===== src/rtl/sort_pkg.sv =====
// Shared definitions for the selection-sort engine: memory geometry and session states.
package sort_pkg;

    localparam int unsigned SORT_DEPTH = 8;
    localparam int unsigned SORT_AW    = 3;

    typedef enum logic [2:0] {
        StIdle,
        StLoad,
        StClr,
        StStart,
        StSort,
        StDrain,
        StErr
    } sess_state_t;

endpackage


===== src/rtl/sort_watchdog.sv =====
// Cycle counter bounding the time spent waiting on the sort controller.
module sort_watchdog #(
    parameter int unsigned TIMEOUT = 1023
) (
    input  logic i_clk,
    input  logic i_rst_n,
    input  logic i_clr,
    input  logic i_en,
    output logic o_expire
);

    localparam int unsigned     CntW    = $clog2(TIMEOUT + 1);
    localparam logic [CntW-1:0] CntLast = CntW'(TIMEOUT - 1);

    logic [CntW-1:0] r_cnt;

    always_ff @(posedge i_clk or negedge i_rst_n) begin
        if (!i_rst_n) begin
            r_cnt <= '0;
        end else if (i_clr) begin
            r_cnt <= '0;
        end else if (i_en) begin
            r_cnt <= r_cnt + 1'b1;
        end
    end

    // Fires on the last permitted cycle so the owner leaves exactly TIMEOUT cycles after entry.
    assign o_expire = i_en && (r_cnt == CntLast);

endmodule


===== src/rtl/sort_session_ctrl.sv =====
// Session sequencer: loads 8 words into sort memory, runs the sorter, streams the result out.
module sort_session_ctrl
    import sort_pkg::*;
#(
    parameter int unsigned DW      = 8,
    parameter int unsigned TIMEOUT = 1023
) (
    input  logic               i_clk,
    input  logic               i_reset,
    input  logic               i_abort,
    input  logic               i_in_valid,
    output logic               o_in_ready,
    input  logic [DW-1:0]      i_in_data,
    output logic               o_out_valid,
    input  logic               i_out_ready,
    output logic [DW-1:0]      o_out_data,
    output logic               o_out_last,
    output logic [SORT_AW-1:0] o_mem_addr,
    output logic [DW-1:0]      o_mem_wdata,
    output logic               o_mem_we,
    input  logic [DW-1:0]      i_mem_rdata,
    output logic               o_mem_owner,
    output logic               o_sort_clr,
    output logic               o_sort_start,
    input  logic               i_sort_done,
    output logic               o_busy,
    output logic               o_err
);

    localparam logic [SORT_AW-1:0] PtrLast = SORT_AW'(SORT_DEPTH - 1);

    sess_state_t        r_state, w_state_d;
    logic [SORT_AW-1:0] r_wr_ptr, w_wr_ptr_d;
    logic [SORT_AW-1:0] r_rd_ptr, w_rd_ptr_d;
    logic               w_abort, w_in_ready, w_in_hs, w_out_valid, w_out_hs;
    logic               w_wd_clr, w_wd_en, w_expire;

    // Abort in IDLE only blocks the load handshake; everywhere else it tears the session down.
    assign w_abort     = i_abort && (r_state != StIdle);
    assign w_in_ready  = i_reset && !i_abort && ((r_state == StIdle) || (r_state == StLoad));
    assign w_in_hs     = w_in_ready && i_in_valid;
    assign w_out_valid = (r_state == StDrain) && !i_abort;
    assign w_out_hs    = w_out_valid && i_out_ready;
    assign w_wd_clr    = (r_state == StStart) || w_abort;
    assign w_wd_en     = (r_state == StSort);

    sort_watchdog #(
        .TIMEOUT (TIMEOUT)
    ) u_watchdog (
        .i_clk    (i_clk),
        .i_rst_n  (i_reset),
        .i_clr    (w_wd_clr),
        .i_en     (w_wd_en),
        .o_expire (w_expire)
    );

    always_ff @(posedge i_clk or negedge i_reset) begin
        if (!i_reset) begin
            r_state  <= StIdle;
            r_wr_ptr <= '0;
            r_rd_ptr <= '0;
        end else begin
            r_state  <= w_state_d;
            r_wr_ptr <= w_wr_ptr_d;
            r_rd_ptr <= w_rd_ptr_d;
        end
    end

    always_comb begin
        w_state_d  = r_state;
        w_wr_ptr_d = r_wr_ptr;
        w_rd_ptr_d = r_rd_ptr;
        if (w_abort) begin
            w_state_d  = StIdle;
            w_wr_ptr_d = '0;
            w_rd_ptr_d = '0;
        end else begin
            unique case (r_state)
                StIdle: begin
                    if (w_in_hs) begin
                        w_state_d  = StLoad;
                        w_wr_ptr_d = r_wr_ptr + 1'b1;
                    end
                end
                StLoad: begin
                    if (w_in_hs) begin
                        if (r_wr_ptr == PtrLast) begin
                            w_state_d = StClr;
                        end else begin
                            w_wr_ptr_d = r_wr_ptr + 1'b1;
                        end
                    end
                end
                StClr:   w_state_d = StStart;
                StStart: w_state_d = StSort;
                StSort: begin
                    if (i_sort_done) begin
                        w_state_d  = StDrain;
                        w_rd_ptr_d = '0;
                    end else if (w_expire) begin
                        w_state_d = StErr;
                    end
                end
                StDrain: begin
                    if (w_out_hs) begin
                        w_rd_ptr_d = r_rd_ptr + 1'b1;
                        if (r_rd_ptr == PtrLast) begin
                            w_state_d  = StIdle;
                            w_wr_ptr_d = '0;
                        end
                    end
                end
                StErr:   w_state_d = StErr;
                default: w_state_d = StIdle;
            endcase
        end
    end

    always_comb begin
        o_in_ready   = w_in_ready;
        o_mem_we     = w_in_hs;
        o_mem_wdata  = w_in_hs ? i_in_data : '0;
        o_mem_addr   = '0;
        o_mem_owner  = (r_state == StClr) || (r_state == StStart) || (r_state == StSort);
        o_sort_clr   = (r_state == StClr) || w_abort;
        o_sort_start = (r_state == StStart) && !i_abort;
        o_out_valid  = w_out_valid;
        o_out_data   = (r_state == StDrain) ? i_mem_rdata : '0;
        o_out_last   = w_out_valid && (r_rd_ptr == PtrLast);
        o_busy       = (r_state != StIdle);
        o_err        = (r_state == StErr);
        if ((r_state == StIdle) || (r_state == StLoad)) begin
            o_mem_addr = r_wr_ptr;
        end else if (r_state == StDrain) begin
            o_mem_addr = r_rd_ptr;
        end
    end

endmodule


===== config.mk =====
export PLATFORM = asap7
export DESIGN_NAME = sort_session_ctrl
export DESIGN_NICKNAME = d
export VERILOG_FILES = /design/src/rtl/sort_pkg.sv /design/src/rtl/sort_watchdog.sv /design/src/rtl/sort_session_ctrl.sv
export SDC_FILE = /design/constraint.sdc
export NUM_CORES = 1
export LEC_CHECK = 0
export ABC_AREA = 1
export ABC_CLOCK_PERIOD_IN_PS = 335
export BUFFER_PORTS_ARGS = -buffer_cell BUFx4_ASAP7_75t_R
export CAP_MARGIN = 20
export CORE_ASPECT_RATIO = 1.4
export CORE_MARGIN = 2
export CORE_UTILIZATION = 41
export CORNER = WC
export DETAILED_ROUTE_END_ITERATION = 8
export PLACE_DENSITY = 0.74
export RECOVER_POWER = 25
export SLEW_MARGIN = 20
export SYNTH_ARGS = -nofsm -noshare
export SYNTH_HDL_FRONTEND = slang
export SYNTH_SLANG_ARGS = --single-unit

===== constraint.sdc =====
# times in ps, capacitances in fF
create_clock -name i_clk -period 335 [get_ports i_clk]
set_input_delay 50.25 -clock i_clk [delete_from_list [all_inputs] [get_ports i_clk]]
set_output_delay 50.25 -clock i_clk [all_outputs]
set_load 1 [all_outputs]

* Yosys cells after proc, flatten, opt, wreduce, memory -nomap -nowiden
Cells that the tools add are included.
** Word-level totals
- Register bits :: 19
- Latch bits :: 0
- Memory bits (writable) :: 0
- Bits in read-only memories :: 0
- Bits of input ports :: 22
- Output and inout bits :: 28
- Word-level logic and storage cells :: 71
- Memories kept :: 0
** Operators by class
- Add/subtract/negate cells :: 3
- Multipliers :: 0
- Div/mod/pow operators :: 0
- Order comparisons :: 0
- Equality and inequality tests :: 17
- Shifts and indexed selects :: 0
- Multiplexer cells :: 24
- Bitwise operators :: 0
- Reduce and logical (&&, ||, !) cells :: 23
** Operators by type and width (number)
- 3-bit two-way mux :: 17
- 3-bit case mux with 7 select lines :: 1
- 10-bit two-way mux :: 2
- 8-bit two-way mux :: 2
- 3-bit equality test, second input constant :: 5
- 3-bit != test, second input constant :: 5
- 6-bit AND reduction :: 2
- 10-bit by 1-bit adder with 10-bit output, second input constant :: 1
- 10-bit equality test, second input constant :: 1
- 1-bit logical AND :: 9
- 3-bit case mux with 3 select lines :: 1
- 3-bit by 1-bit adder with 3-bit output, second input constant :: 2
- 3-bit by 2-bit equality test with 1-bit output, second input constant :: 2
- 3-bit by 2-bit != test with 1-bit output, second input constant :: 2
- 3-bit case mux with 2 select lines :: 1
- 3-bit nonzero test :: 2
- 1-bit logical OR :: 5
- 4-bit != test, second input constant :: 1
- 4-bit nonzero test :: 1
- 3-bit by 1-bit equality test with 1-bit output, second input constant :: 1
- 3-bit zero test :: 1
- 3-bit AND reduction :: 1
- 2-bit nonzero test :: 1
- 1-bit zero test :: 1

* Longest topological paths before layout
Gate-level depths: netlist (run 1).
- Depth in word-level cells :: 7
- Mapped depth :: 9
- Mapped depth without buffers :: 8

* Hierarchy
A second synthesis (run 1) with hierarchy kept.
** Second synthesis, totals
- Cells, all modules :: 207
- Area total of the unflattened synthesis :: 26.404 µm²
** By module, submodules not included
- sort_session_ctrl :: instances 1, cells each 141, area an instance 16.694 µm², sequential area each 3.412 µm²
- sort_watchdog :: instances 1, cells each 66, area an instance 9.710 µm², sequential area each 3.791 µm²

* Worst setup path after synthesis (run 1)
No wires, ideal clock.
- Path kind :: register -> register
- Start :: register r_state[0]
- End :: register r_state[0]
- Setup time :: 35.8 ps
- Data arrival time :: 344.2 ps
- Required time :: 299.2 ps
- Setup slack :: -45.0 ps
- Stages on the path, launching flop included :: 9
- Path buffers :: 1
- Clock period less this slack :: 380.0 ps
- Cell sequence :: DFFASRHQNx1 BUFx12f NAND2x2 OAI21x1 NAND2x2 INVx2 NOR2x1 NAND3x1 NAND2x2
** Between the ends
- Word-level cells in the longest chain between the ends :: 6
- Elaborated cells between the ends (all ways) :: 24
- Those cells by class :: eq/ne (12); mux (2); reduce/logical (10)
** Ends and longest elaborated chain
- start, declared :: line sort_session_ctrl.sv:32 : sess_state_t r_state, w_state_d;
- start signal, assigned :: line sort_session_ctrl.sv:59 : r_state <= StIdle;
- start signal, assigned :: line sort_session_ctrl.sv:63 : r_state <= w_state_d;
- 3-bit by 1-bit equality test with 1-bit output / 3-bit zero test (equally long branches) :: line sort_session_ctrl.sv:40, sort_session_ctrl.sv:78
- 1-bit logical OR :: line sort_session_ctrl.sv:40 : assign w_in_ready = i_reset && !i_abort && ((r_state == StIdle) || (r_state == StLoad));
- 1-bit logical AND :: line sort_session_ctrl.sv:40
- 1-bit logical AND :: line sort_session_ctrl.sv:41 : assign w_in_hs = w_in_ready && i_in_valid;
- 3-bit != test (no source line)
- 6-bit AND reduction (no source line)
Parallel ways exist; a longest one is shown, timed or not.
A chain may end at the register's enable or synchronous reset.

* Worst setup path after layout (run 1)
- Start :: register r_state[1]
- End :: output port o_mem_addr[2]
** Between the ends
- Word-level cells in the longest chain between the ends :: 3
- Elaborated cells between the ends (all ways) :: 6
- Those cells by class :: eq/ne (2); mux (2); reduce/logical (2)
** Ends and longest elaborated chain
- 3-bit equality test (tied with other cells) :: line sort_session_ctrl.sv:134 : end else if (r_state == StDrain) begin
- 3-bit two-way mux / 1-bit logical OR (equally long branches) :: line sort_session_ctrl.sv:134, sort_session_ctrl.sv:132
- 3-bit two-way mux * :: line sort_session_ctrl.sv:132 : if ((r_state == StIdle) || (r_state == StLoad)) begin
- end, declared :: line sort_session_ctrl.sv:18 : output logic [SORT_AW-1:0] o_mem_addr,
Mark *: on every way between the ends. The rest lies on a longest branch, timed or not.

==> flow_metrics.tcl, run 1 <==
set metrics [dict create \
    dieArea_sq_um 146.7 \
    switching_share_pct 42.91 \
    ant_nets 0 \
    critPathKind "reg2out" \
    coreArea_sq_um 61.97 \
    drcViolationCount 0 \
    gp_congestion 0.5273 \
    std_cell_rows 34 \
    cts_tree "done" \
    finalSetupViolations 47 \
    cts_sinks 19 \
    slew_headroom_pct 57.11 \
    slowest_stage "DFFASRHQNx1" \
    start_util_pct 43.13 \
    die_h_um 13.55 \
    critPathArrivalTime_ps 372 \
    ys_ff_latch 19 \
    synth_ff_type "DFFASRHQNx1" \
    async_flop_share_pct 100.0 \
    synthesis.area_sq_um 26.73 \
    drive_gt1_share_pct 57.10 \
    p_leak_nw 701.6 \
    cp.required_ps 285 \
    synthTopCellsByArea "DFFASRHQNx1 (27%), NAND2x1 (9.8%), NAND3x1 (6.6%), AND3x1 (6.2%), NOR2x1 (6.2%)" \
    cts_buffer_depth 2 \
    ios 50 \
    ys_types 33 \
    grt_overflow 0 \
    layout.nets 375 \
    p_switching_mw 0.2063 \
    p_int_mw 0.2737 \
    clk_latency_ps 69 \
    yosysMostFrequentCell "NAND2x1" \
    htree_levels 1 \
    fillCellCount 265 \
    wire_per_inst_um 1.669 \
    hold_path.class "in2async" \
    ys_seq_area_share_pct 26.95 \
    cts_inserted_buffers 3 \
    drtIter0Drc 58 \
    combPwrFrac_pct 81.6 \
    ir_worst_vdd_v 0.003076 \
    grt_pass1_wl_um 1065 \
    total_power_mw 0.4807 \
    path_delay_family "flip-flops" \
    vias 2351 \
    worstSetupStartpointType "flip-flop" \
    cts_root_buf "BUFx2" \
    worstMarginPinSlew_ps 137.3 \
    cp-end-kind "output port" \
    drt_wl_total_um 701 \
    die_w_um 10.82 \
    path_cells "BUFx3 -> AND2x4 -> BUFx6f -> AO32x1 -> BUFx4f" \
    drt_pass1_iterations 6 \
    synth_top_area_share_pct 26.95 \
    fin_crit_sh_pct 126.1 \
    cpPeakStageDelay_ps 118 \
    hpwl_um 510.6 \
    status "finished with violations" \
    yosysTopAreaCell "DFFASRHQNx1" \
    synth_cells 213 \
    postLayoutCoreUtil_pct 72.09 \
    timing.final.ws_setup_ps -87.35 \
    grt_pass1_vias 2237 \
    grt_max_degree 20 \
    fmax_mhz 2368 \
    via_per_inst 5.598 \
    hold_violations 0 \
    clkTransAtPathRegs_ps 55 \
    power_frac_clock_pct 7.0 \
    yosysWarnings 1 \
    skew_ps 7.795 \
    crit_fanout 4 \
    violations "negative setup slack" \
    rsz0062_at_grt "true" \
    final-max-slew-violation-count 0 \
    syn_avg_cell_area_sq_um 0.1255 \
    seqPwrFrac_pct 11.4 \
    min_period_ps 422.3 \
    num_antenna_cells 0 \
    path_buf_inv 3 \
    port_buffers 49 \
    powerDensity_mw_per_mm2 10760 \
    hold_buffers 0 \
    area.growth.synth_to_final_pct 67.16 \
    cap_violations 0 \
    ys_top_cells_by_count "NAND2x1 (30), INVx1 (25), AND3x1 (19), DFFASRHQNx1 (19), NOR2x1 (19)" \
    grt_usage_pct 5.560 \
]
path summary, 6_finish.rpt:
check	from	to	slack, ps	depth (start not counted)
worst max-delay path	r_state[1]	o_mem_addr[2]	-87	5
worst min-delay path	i_reset	r_wr_ptr[1]	24	2
worst max register to register	r_state[1]	r_state[0]	-67	10
worst min register to register	u_watchdog.r_cnt[6]	u_watchdog.r_cnt[6]	85	1
max in group asynchronous	i_reset	u_watchdog.r_cnt[9]	273	2
min in group i_clk	i_out_ready	r_rd_ptr[1]	61	5
kinds of logic (layout without fill, tap and decap cells):
group	Yosys count	after routing	share of synthesized area [%]
buffers and inverters	42	161	10.86
and+or+nand+nor	115	116	46.10
DFF	19	19	26.95
xor gates and xnor gates	4	4	2.400
other	1	19	0.1637
AOI/OAI and AO/OA	32	33	13.53
placed cells by master (no fill, tap or decap), drive strengths merged:
master and count:
OR2 1, AOI21 3, INV 31, NOR3 2
NAND3 12, XNOR2 2, AOI211 2, AO32 3
NAND2 37, NOR2 25, OR3 1, AND3 21
AO21 9, OA21 2, AND2 17, OAI22 1
BUF 130, OA211 1, OAI21 12, TIEHI 19
DFFASRHQN 19, XOR2 2
layout make-up:
type / instances / area, sq um / area share, %
tap: 68 / 1.983 / 4.439
multi-input combinational: 153 / 18.66 / 41.78
tie: 19 / 0.8311 / 1.860
clock buffer: 4 / 0.4228 / 0.9465
sequential: 19 / 7.203 / 16.12
timing repair buffer: 126 / 13.84 / 30.97
inverter: 31 / 1.735 / 3.884
stage by stage:
step / instance area [sq um] / hold WS [ps] / instances / TNS [ps] / setup slack, ps
after floorplan: 27.66 / 22.00 / 231 / -488.9 / -38.87
after global placement: 37.47 / 85.19 / 388 / -1300 / -56.02
after detailed placement: 37.47 / 87.15 / 388 / -1451 / -60.71
after CTS: 43.35 / 22.55 / 415 / -3160 / -90.30
after global routing: 44.67 / 23.68 / 420 / -3659 / -100.3
final: 44.67 / 23.89 / 420 / -3038 / -87.35
registers in the layout, indices dropped and copies added (netlist names):
name	count
r_rd_ptr	3
r_state	3
r_wr_ptr	3
u_watchdog.r_cnt	10
power by group through the flow:
| stage | combinational (mW) | sequential, mW | clock [mW] |
|---|---|---|---|
| 5_1_grt | 0.408 | 0.0556 | 0.0357 |
| 3_3_place_gp | 0.285 | 0.0573 | 0 |
| 2_1_floorplan | 0.206 | 0.0573 | 0 |
| 4_1_cts | 0.368 | 0.0547 | 0.0345 |
| 3_5_place_dp | 0.286 | 0.0576 | 0 |
| 6_report | 0.392 | 0.0549 | 0.0336 |
per-layer routing:
| layer | share of wire (%) | track usage [%] | routed length (um) |
|---|---|---|---|
| M7 | 0 | 0 | 0 |
| M6 | 0 | 0 | 0 |
| M5 | 2.0 | 0.9022 | 14 |
| M4 | 10 | 1.729 | 73 |
| M3 | 53 | 12.35 | 369 |
| M2 | 35 | 11.62 | 243 |
what timing repair did:
action	in CTS	in global routing
setup endpoints to repair	47	47
resized for setup	111	29
pin swaps	40	35
setup buffers	20	9
gates cloned	3	0
Note: power is estimated with default switching activity, not from simulation.
==> inputs of run 2 (changes only) <==
Settings changed: CELL_PAD_IN_SITES_DETAIL_PLACEMENT from default to 2, CELL_PAD_IN_SITES_GLOBAL_PLACEMENT from default to 2, CORE_UTILIZATION 41 to 31, PLACE_DENSITY 0.74 to 0.85.
==> run 2 against run 1 <==
The flow still finishes with violations (negative setup slack). Worst setup slack got worse by 22 ps. Clock power rose by 20%. Sequential power up 5.5%. Critical path depth rose by 2. Final cell count rose by 2.4%. Clock skew down 2.4 ps. Die area up 21%. Combinational power decreased by 7.4%. Non-clock buffer count is 1 lower. First-iteration DRC count down 66%. Worst hold slack improved by 0.17 ps. Count of clock-buffer cells in the layout is the same.
==> flow_metrics.tcl, run 2 (synthesis results as in run 1) <==
set metrics [dict create \
    status "finished with violations" \
    violations "negative setup slack" \
    regMostFlops "u_watchdog.r_cnt" \
    wl_m3_um 540 \
    rsz0062_at_grt "true" \
    crit_path_start "r_state[0]" \
    cpPeakStageDelay_ps 120 \
    path_buf_inv 4 \
    p_leak_nw 633.5 \
    cts_root_buf "BUFx4" \
    skew_ps 5.385 \
    htree_levels 1 \
    ant_nets 0 \
    slowest_stage "DFFASRHQNx1" \
    grt_max_degree 20 \
    path_cells "BUFx3 -> NAND2x2 -> OAI21x1 -> BUFx6f -> INVx4 -> AO21x1 -> BUFx4f" \
    fmax_mhz 2252 \
    holdWs_ps 24.06 \
    std_cell_rows 40 \
    fin_area_sq_um 42.89 \
    clk_latency_ps 77 \
    hold_path.class "in2async" \
    drt_wl_total_um 952 \
    slew_headroom_pct 56.39 \
    grt_pass1_vias 2512 \
    grt_overflow 0 \
    cp.required_ps 285 \
    drtIter0Drc 20 \
    largest_reg_flops 10 \
    timing.final.ws_setup_ps -109.0 \
    final-max-slew-violation-count 0 \
    drcViolationCount 0 \
    cap_violations 0 \
    layout.nets 373 \
    crit_fanout 4 \
    place_ws_ps -70.65 \
    dieArea_sq_um 177.5 \
    grt_pass1_wl_um 1400 \
    total_power_mw 0.4617 \
    cts_inserted_buffers 3 \
    via_per_inst 5.484 \
    wl_m2_um 341 \
    min_period_ps 444.0 \
    cts_sinks 19 \
    wire_per_inst_um 2.214 \
    gp_congestion 0.5326 \
    fin_cells 430 \
    die_w_um 11.85 \
    fin_crit_sh_pct 132.5 \
    hpwl_um 686.4 \
    coreArea_sq_um 83.98 \
    grt_usage_pct 6.224 \
    fin_tns_setup_ps -4211 \
    start_util_pct 31.82 \
    vias 2358 \
    hold_buffers 0 \
    path_delay_family "flip-flops" \
    ios 50 \
    clkTransAtPathRegs_ps 37 \
    dp_cells 402 \
    wl_m4_um 58 \
    m4_usage_pct 1.347 \
    ir_worst_vdd_v 0.002224 \
    use_m3_pct 14.90 \
    worstSetupStartpointType "flip-flop" \
    drive_gt1_share_pct 53.71 \
    num_antenna_cells 0 \
    die_h_um 14.99 \
    layout_common_cells "BUFx2 (47), BUFx4 (29), BUFx6f (26)" \
    finalSetupViolations 47 \
    placed_area_sq_um 37.89 \
    critPathArrivalTime_ps 394 \
    cp-end-kind "output port" \
    critPathKind "reg2out" \
    area.growth.synth_to_final_pct 60.50 \
    drt_pass1_iterations 3 \
    hold_violations 0 \
    worstMarginPinSlew_ps 139.5 \
    cts_buffer_depth 2 \
    postLayoutCoreUtil_pct 51.08 \
    top_usage_layer "M3" \
    powerDensity_mw_per_mm2 10760 \
    port_buffers 49 \
    grt_use_m2_pct 12.20 \
    r2r-start "r_state[0]" \
    layout_commonest_cell "BUFx2" \
    cts_tree "done" \
]
run 2: path summary, 6_finish.rpt:
kind,to,slack (ps),cells past startpoint
worst max-delay path,o_sort_clr,-109,7
worst min-delay path,u_watchdog.r_cnt[7],24,2
worst max register to register,r_rd_ptr[2],-105,10
worst min register to register,u_watchdog.r_cnt[6],94,1
max in group asynchronous,u_watchdog.r_cnt[1],278,2
min in group i_clk,r_rd_ptr[0],59,5
run 2: metal layers:
layer,vias up,share of wire [%]
M1,928,-
M2,1336,36
M3,82,57
M4,12,6.1
M5,0,1.2
M6,0,0
M7,-,0
run 2: power breakdown:
part	total [mW]	switching (mW)	internal, mW
clock	0.0404	0.0180	0.0224
sequential	0.0579	0.00903	0.0489
combinational	0.363	0.179	0.184
run 2: what timing repair did:
| item | 4_1_cts | 5_1_grt |
|---|---|---|
| cloned | 2 | 0 |
| endpoints found under the setup margin | 47 | 47 |
| setup buffers | 18 | 5 |
| pin swaps | 11 | 18 |
| resized for setup | 51 | 34 |
run 2: area by class of cell:
class	count	area, sq um
Clock buffer	4	0.5103
Fill cell	564	41.09
Inverter	31	1.633
Multi-Input combinational cell	152	17.80
Sequential cell	19	7.203
Tap cell	80	2.333
Tie cell	19	0.8311
Timing Repair Buffer	125	12.58
==> inputs of run 3 (changes only) <==
Settings changed: CORE_UTILIZATION 31 to 32, CTS_BUF_LIST from default to BUFx8_ASAP7_75t_R, PLACE_DENSITY 0.85 to 0.87.
==> run 3 against run 2 <==
The flow still finishes with violations (negative setup slack). Critical path depth rose by 3. First-iteration DRC count rose by 80%. Register-to-register slack improved by 13 ps. Sequential power fell by 2%. Count of clock-buffer cells in the layout fell by 1. Sequential cell count did not move. Via count rose by 10%. Combinational power rose by 14%.
==> flow_metrics.tcl, run 3 (synthesis results as in run 1) <==
set metrics [dict create \
    status "finished with violations" \
    violations "negative setup slack" \
    layout.nets 379 \
    dp_cells 401 \
    port_buffers 49 \
    cts_sinks 19 \
    layout_common_cells "BUFx2 (40), BUFx6f (35), NAND2x1 (25)" \
    cp-end-kind "flip-flop" \
    worstMarginPinSlew_ps 137.8 \
    cts_tree "done" \
    place_ws_ps -61.47 \
    min_period_ps 427.3 \
    wl_m4_um 72 \
    powerDensity_mw_per_mm2 11460 \
    fin_crit_sh_pct 127.6 \
    slew_headroom_pct 56.94 \
    cts_inserted_buffers 3 \
    dieArea_sq_um 173.6 \
    fin_area_sq_um 44.86 \
    wl_m3_um 654 \
    cts_root_buf "BUFx8" \
    grt_max_degree 20 \
    std_cell_rows 39 \
    skew_ps 2.611 \
    finalSetupViolations 47 \
    start_util_pct 33.10 \
    fin_cells 434 \
    p_leak_nw 683.1 \
    total_power_mw 0.5140 \
    largest_reg_flops 10 \
    ios 50 \
    drcViolationCount 0 \
    gp_congestion 0.5403 \
    wire_per_inst_um 2.721 \
    r2r_slack_ps -92 \
    fmax_mhz 2340 \
    drive_gt1_share_pct 55.90 \
    hold_path.class "in2async" \
    htree_levels 1 \
    ant_nets 0 \
    r2r_cells 10 \
    vias 2596 \
    cts_buffer_depth 2 \
    hold_buffers 0 \
    regMostFlops "u_watchdog.r_cnt" \
    drt_wl_total_um 1181 \
    num_antenna_cells 0 \
    rsz0062_at_grt "true" \
    grt_pass1_vias 2543 \
    timing.final.ws_setup_ps -92.35 \
    cap_violations 0 \
    wl_m2_um 439 \
    hpwl_um 717.7 \
    die_w_um 11.72 \
    clkTransAtPathRegs_ps 22 \
    grt_pass1_wl_um 1607 \
    crit_fanout 4 \
    r2r-start "r_state[0]" \
    clk_latency_ps 64 \
    grt_overflow 0 \
    fin_tns_setup_ps -3187 \
    multi_input_area_sq_um 18.55 \
    drtIter0Drc 36 \
    critPathKind "reg2reg" \
    via_per_inst 5.982 \
    critPathArrivalTime_ps 460 \
    ir_worst_vdd_v 0.003218 \
    layout_commonest_cell "BUFx2" \
    coreArea_sq_um 80.74 \
    die_h_um 14.81 \
    fillCellCount 555 \
    grt_usage_pct 7.644 \
    seq_area_sq_um 7.203 \
    final-max-slew-violation-count 0 \
    worstSetupStartpointType "flip-flop" \
    area.growth.synth_to_final_pct 67.87 \
    cp.required_ps 367 \
    placed_area_sq_um 38.07 \
    regToRegEndpoint "r_rd_ptr[2]" \
    drt_pass1_iterations 2 \
    hold_violations 0 \
]
==> run 3: worst max-delay path, cell delays in order (launching register included) <==
cell	delay, ps
DFFASRHQNx1	120
BUFx3	48
NAND2x2	22
OAI21x1	22
BUFx3	35
BUFx6f	29
NAND2x2	22
NOR2x2	29
INVx3	22
NAND3x1	18
NAND2x1	27
==> run 3: worst max path at each step <==
stage                     from           to  slack (ps)
floorplan           r_state[0]   r_state[0]         -39
finish              r_state[0]  r_rd_ptr[2]         -92
global route        r_state[0]  r_rd_ptr[2]        -104
CTS                 r_state[0]   o_sort_clr         -83
global placement    r_state[0]  r_wr_ptr[1]         -54
detailed placement  r_state[0]  r_rd_ptr[0]         -61
==> run 3: cell type report <==
class,instances,area share [%]
tap,78,5.070
tie,19,1.852
multi-input combinational,152,41.34
timing repair buffer,131,30.84
sequential,19,16.05
clock buffer,3,1.170
clock inverter,1,0.09750
inverter,31,3.575
==> run 3: where the power goes <==
part           total, mW  internal [mW]  switching (mW)
Combinational      0.415          0.207           0.208
Sequential        0.0566         0.0491         0.00741
Clock             0.0421         0.0243          0.0178
==> run 3: per-stage QoR <==
step / utilization [%] / hold WS (ps)
floorplan: - / 22.00
global placement: 47.15 / 84.72
detailed placement: 47.15 / 89.04
CTS: 53.81 / 41.43
global route: 55.56 / 45.00
finish: 55.56 / 39.61
==> run 3: routing by layer <==
layer	vias to the layer above	share of wire, %	GRT usage (%)
M7	-	0.17	0
M6	2	0.085	0
M5	2	0.85	1.502
M4	13	6.1	2.188
M3	118	55	18.36
M2	1524	37	14.44
M1	937	-	-
==> run 3: what timing repair did <==
item / CTS / global route
setup buffers: 20 / 8
gates resized for setup: 98 / 20
gates cloned: 3 / 0
pin swaps: 27 / 38
setup endpoints to repair: 47 / 47
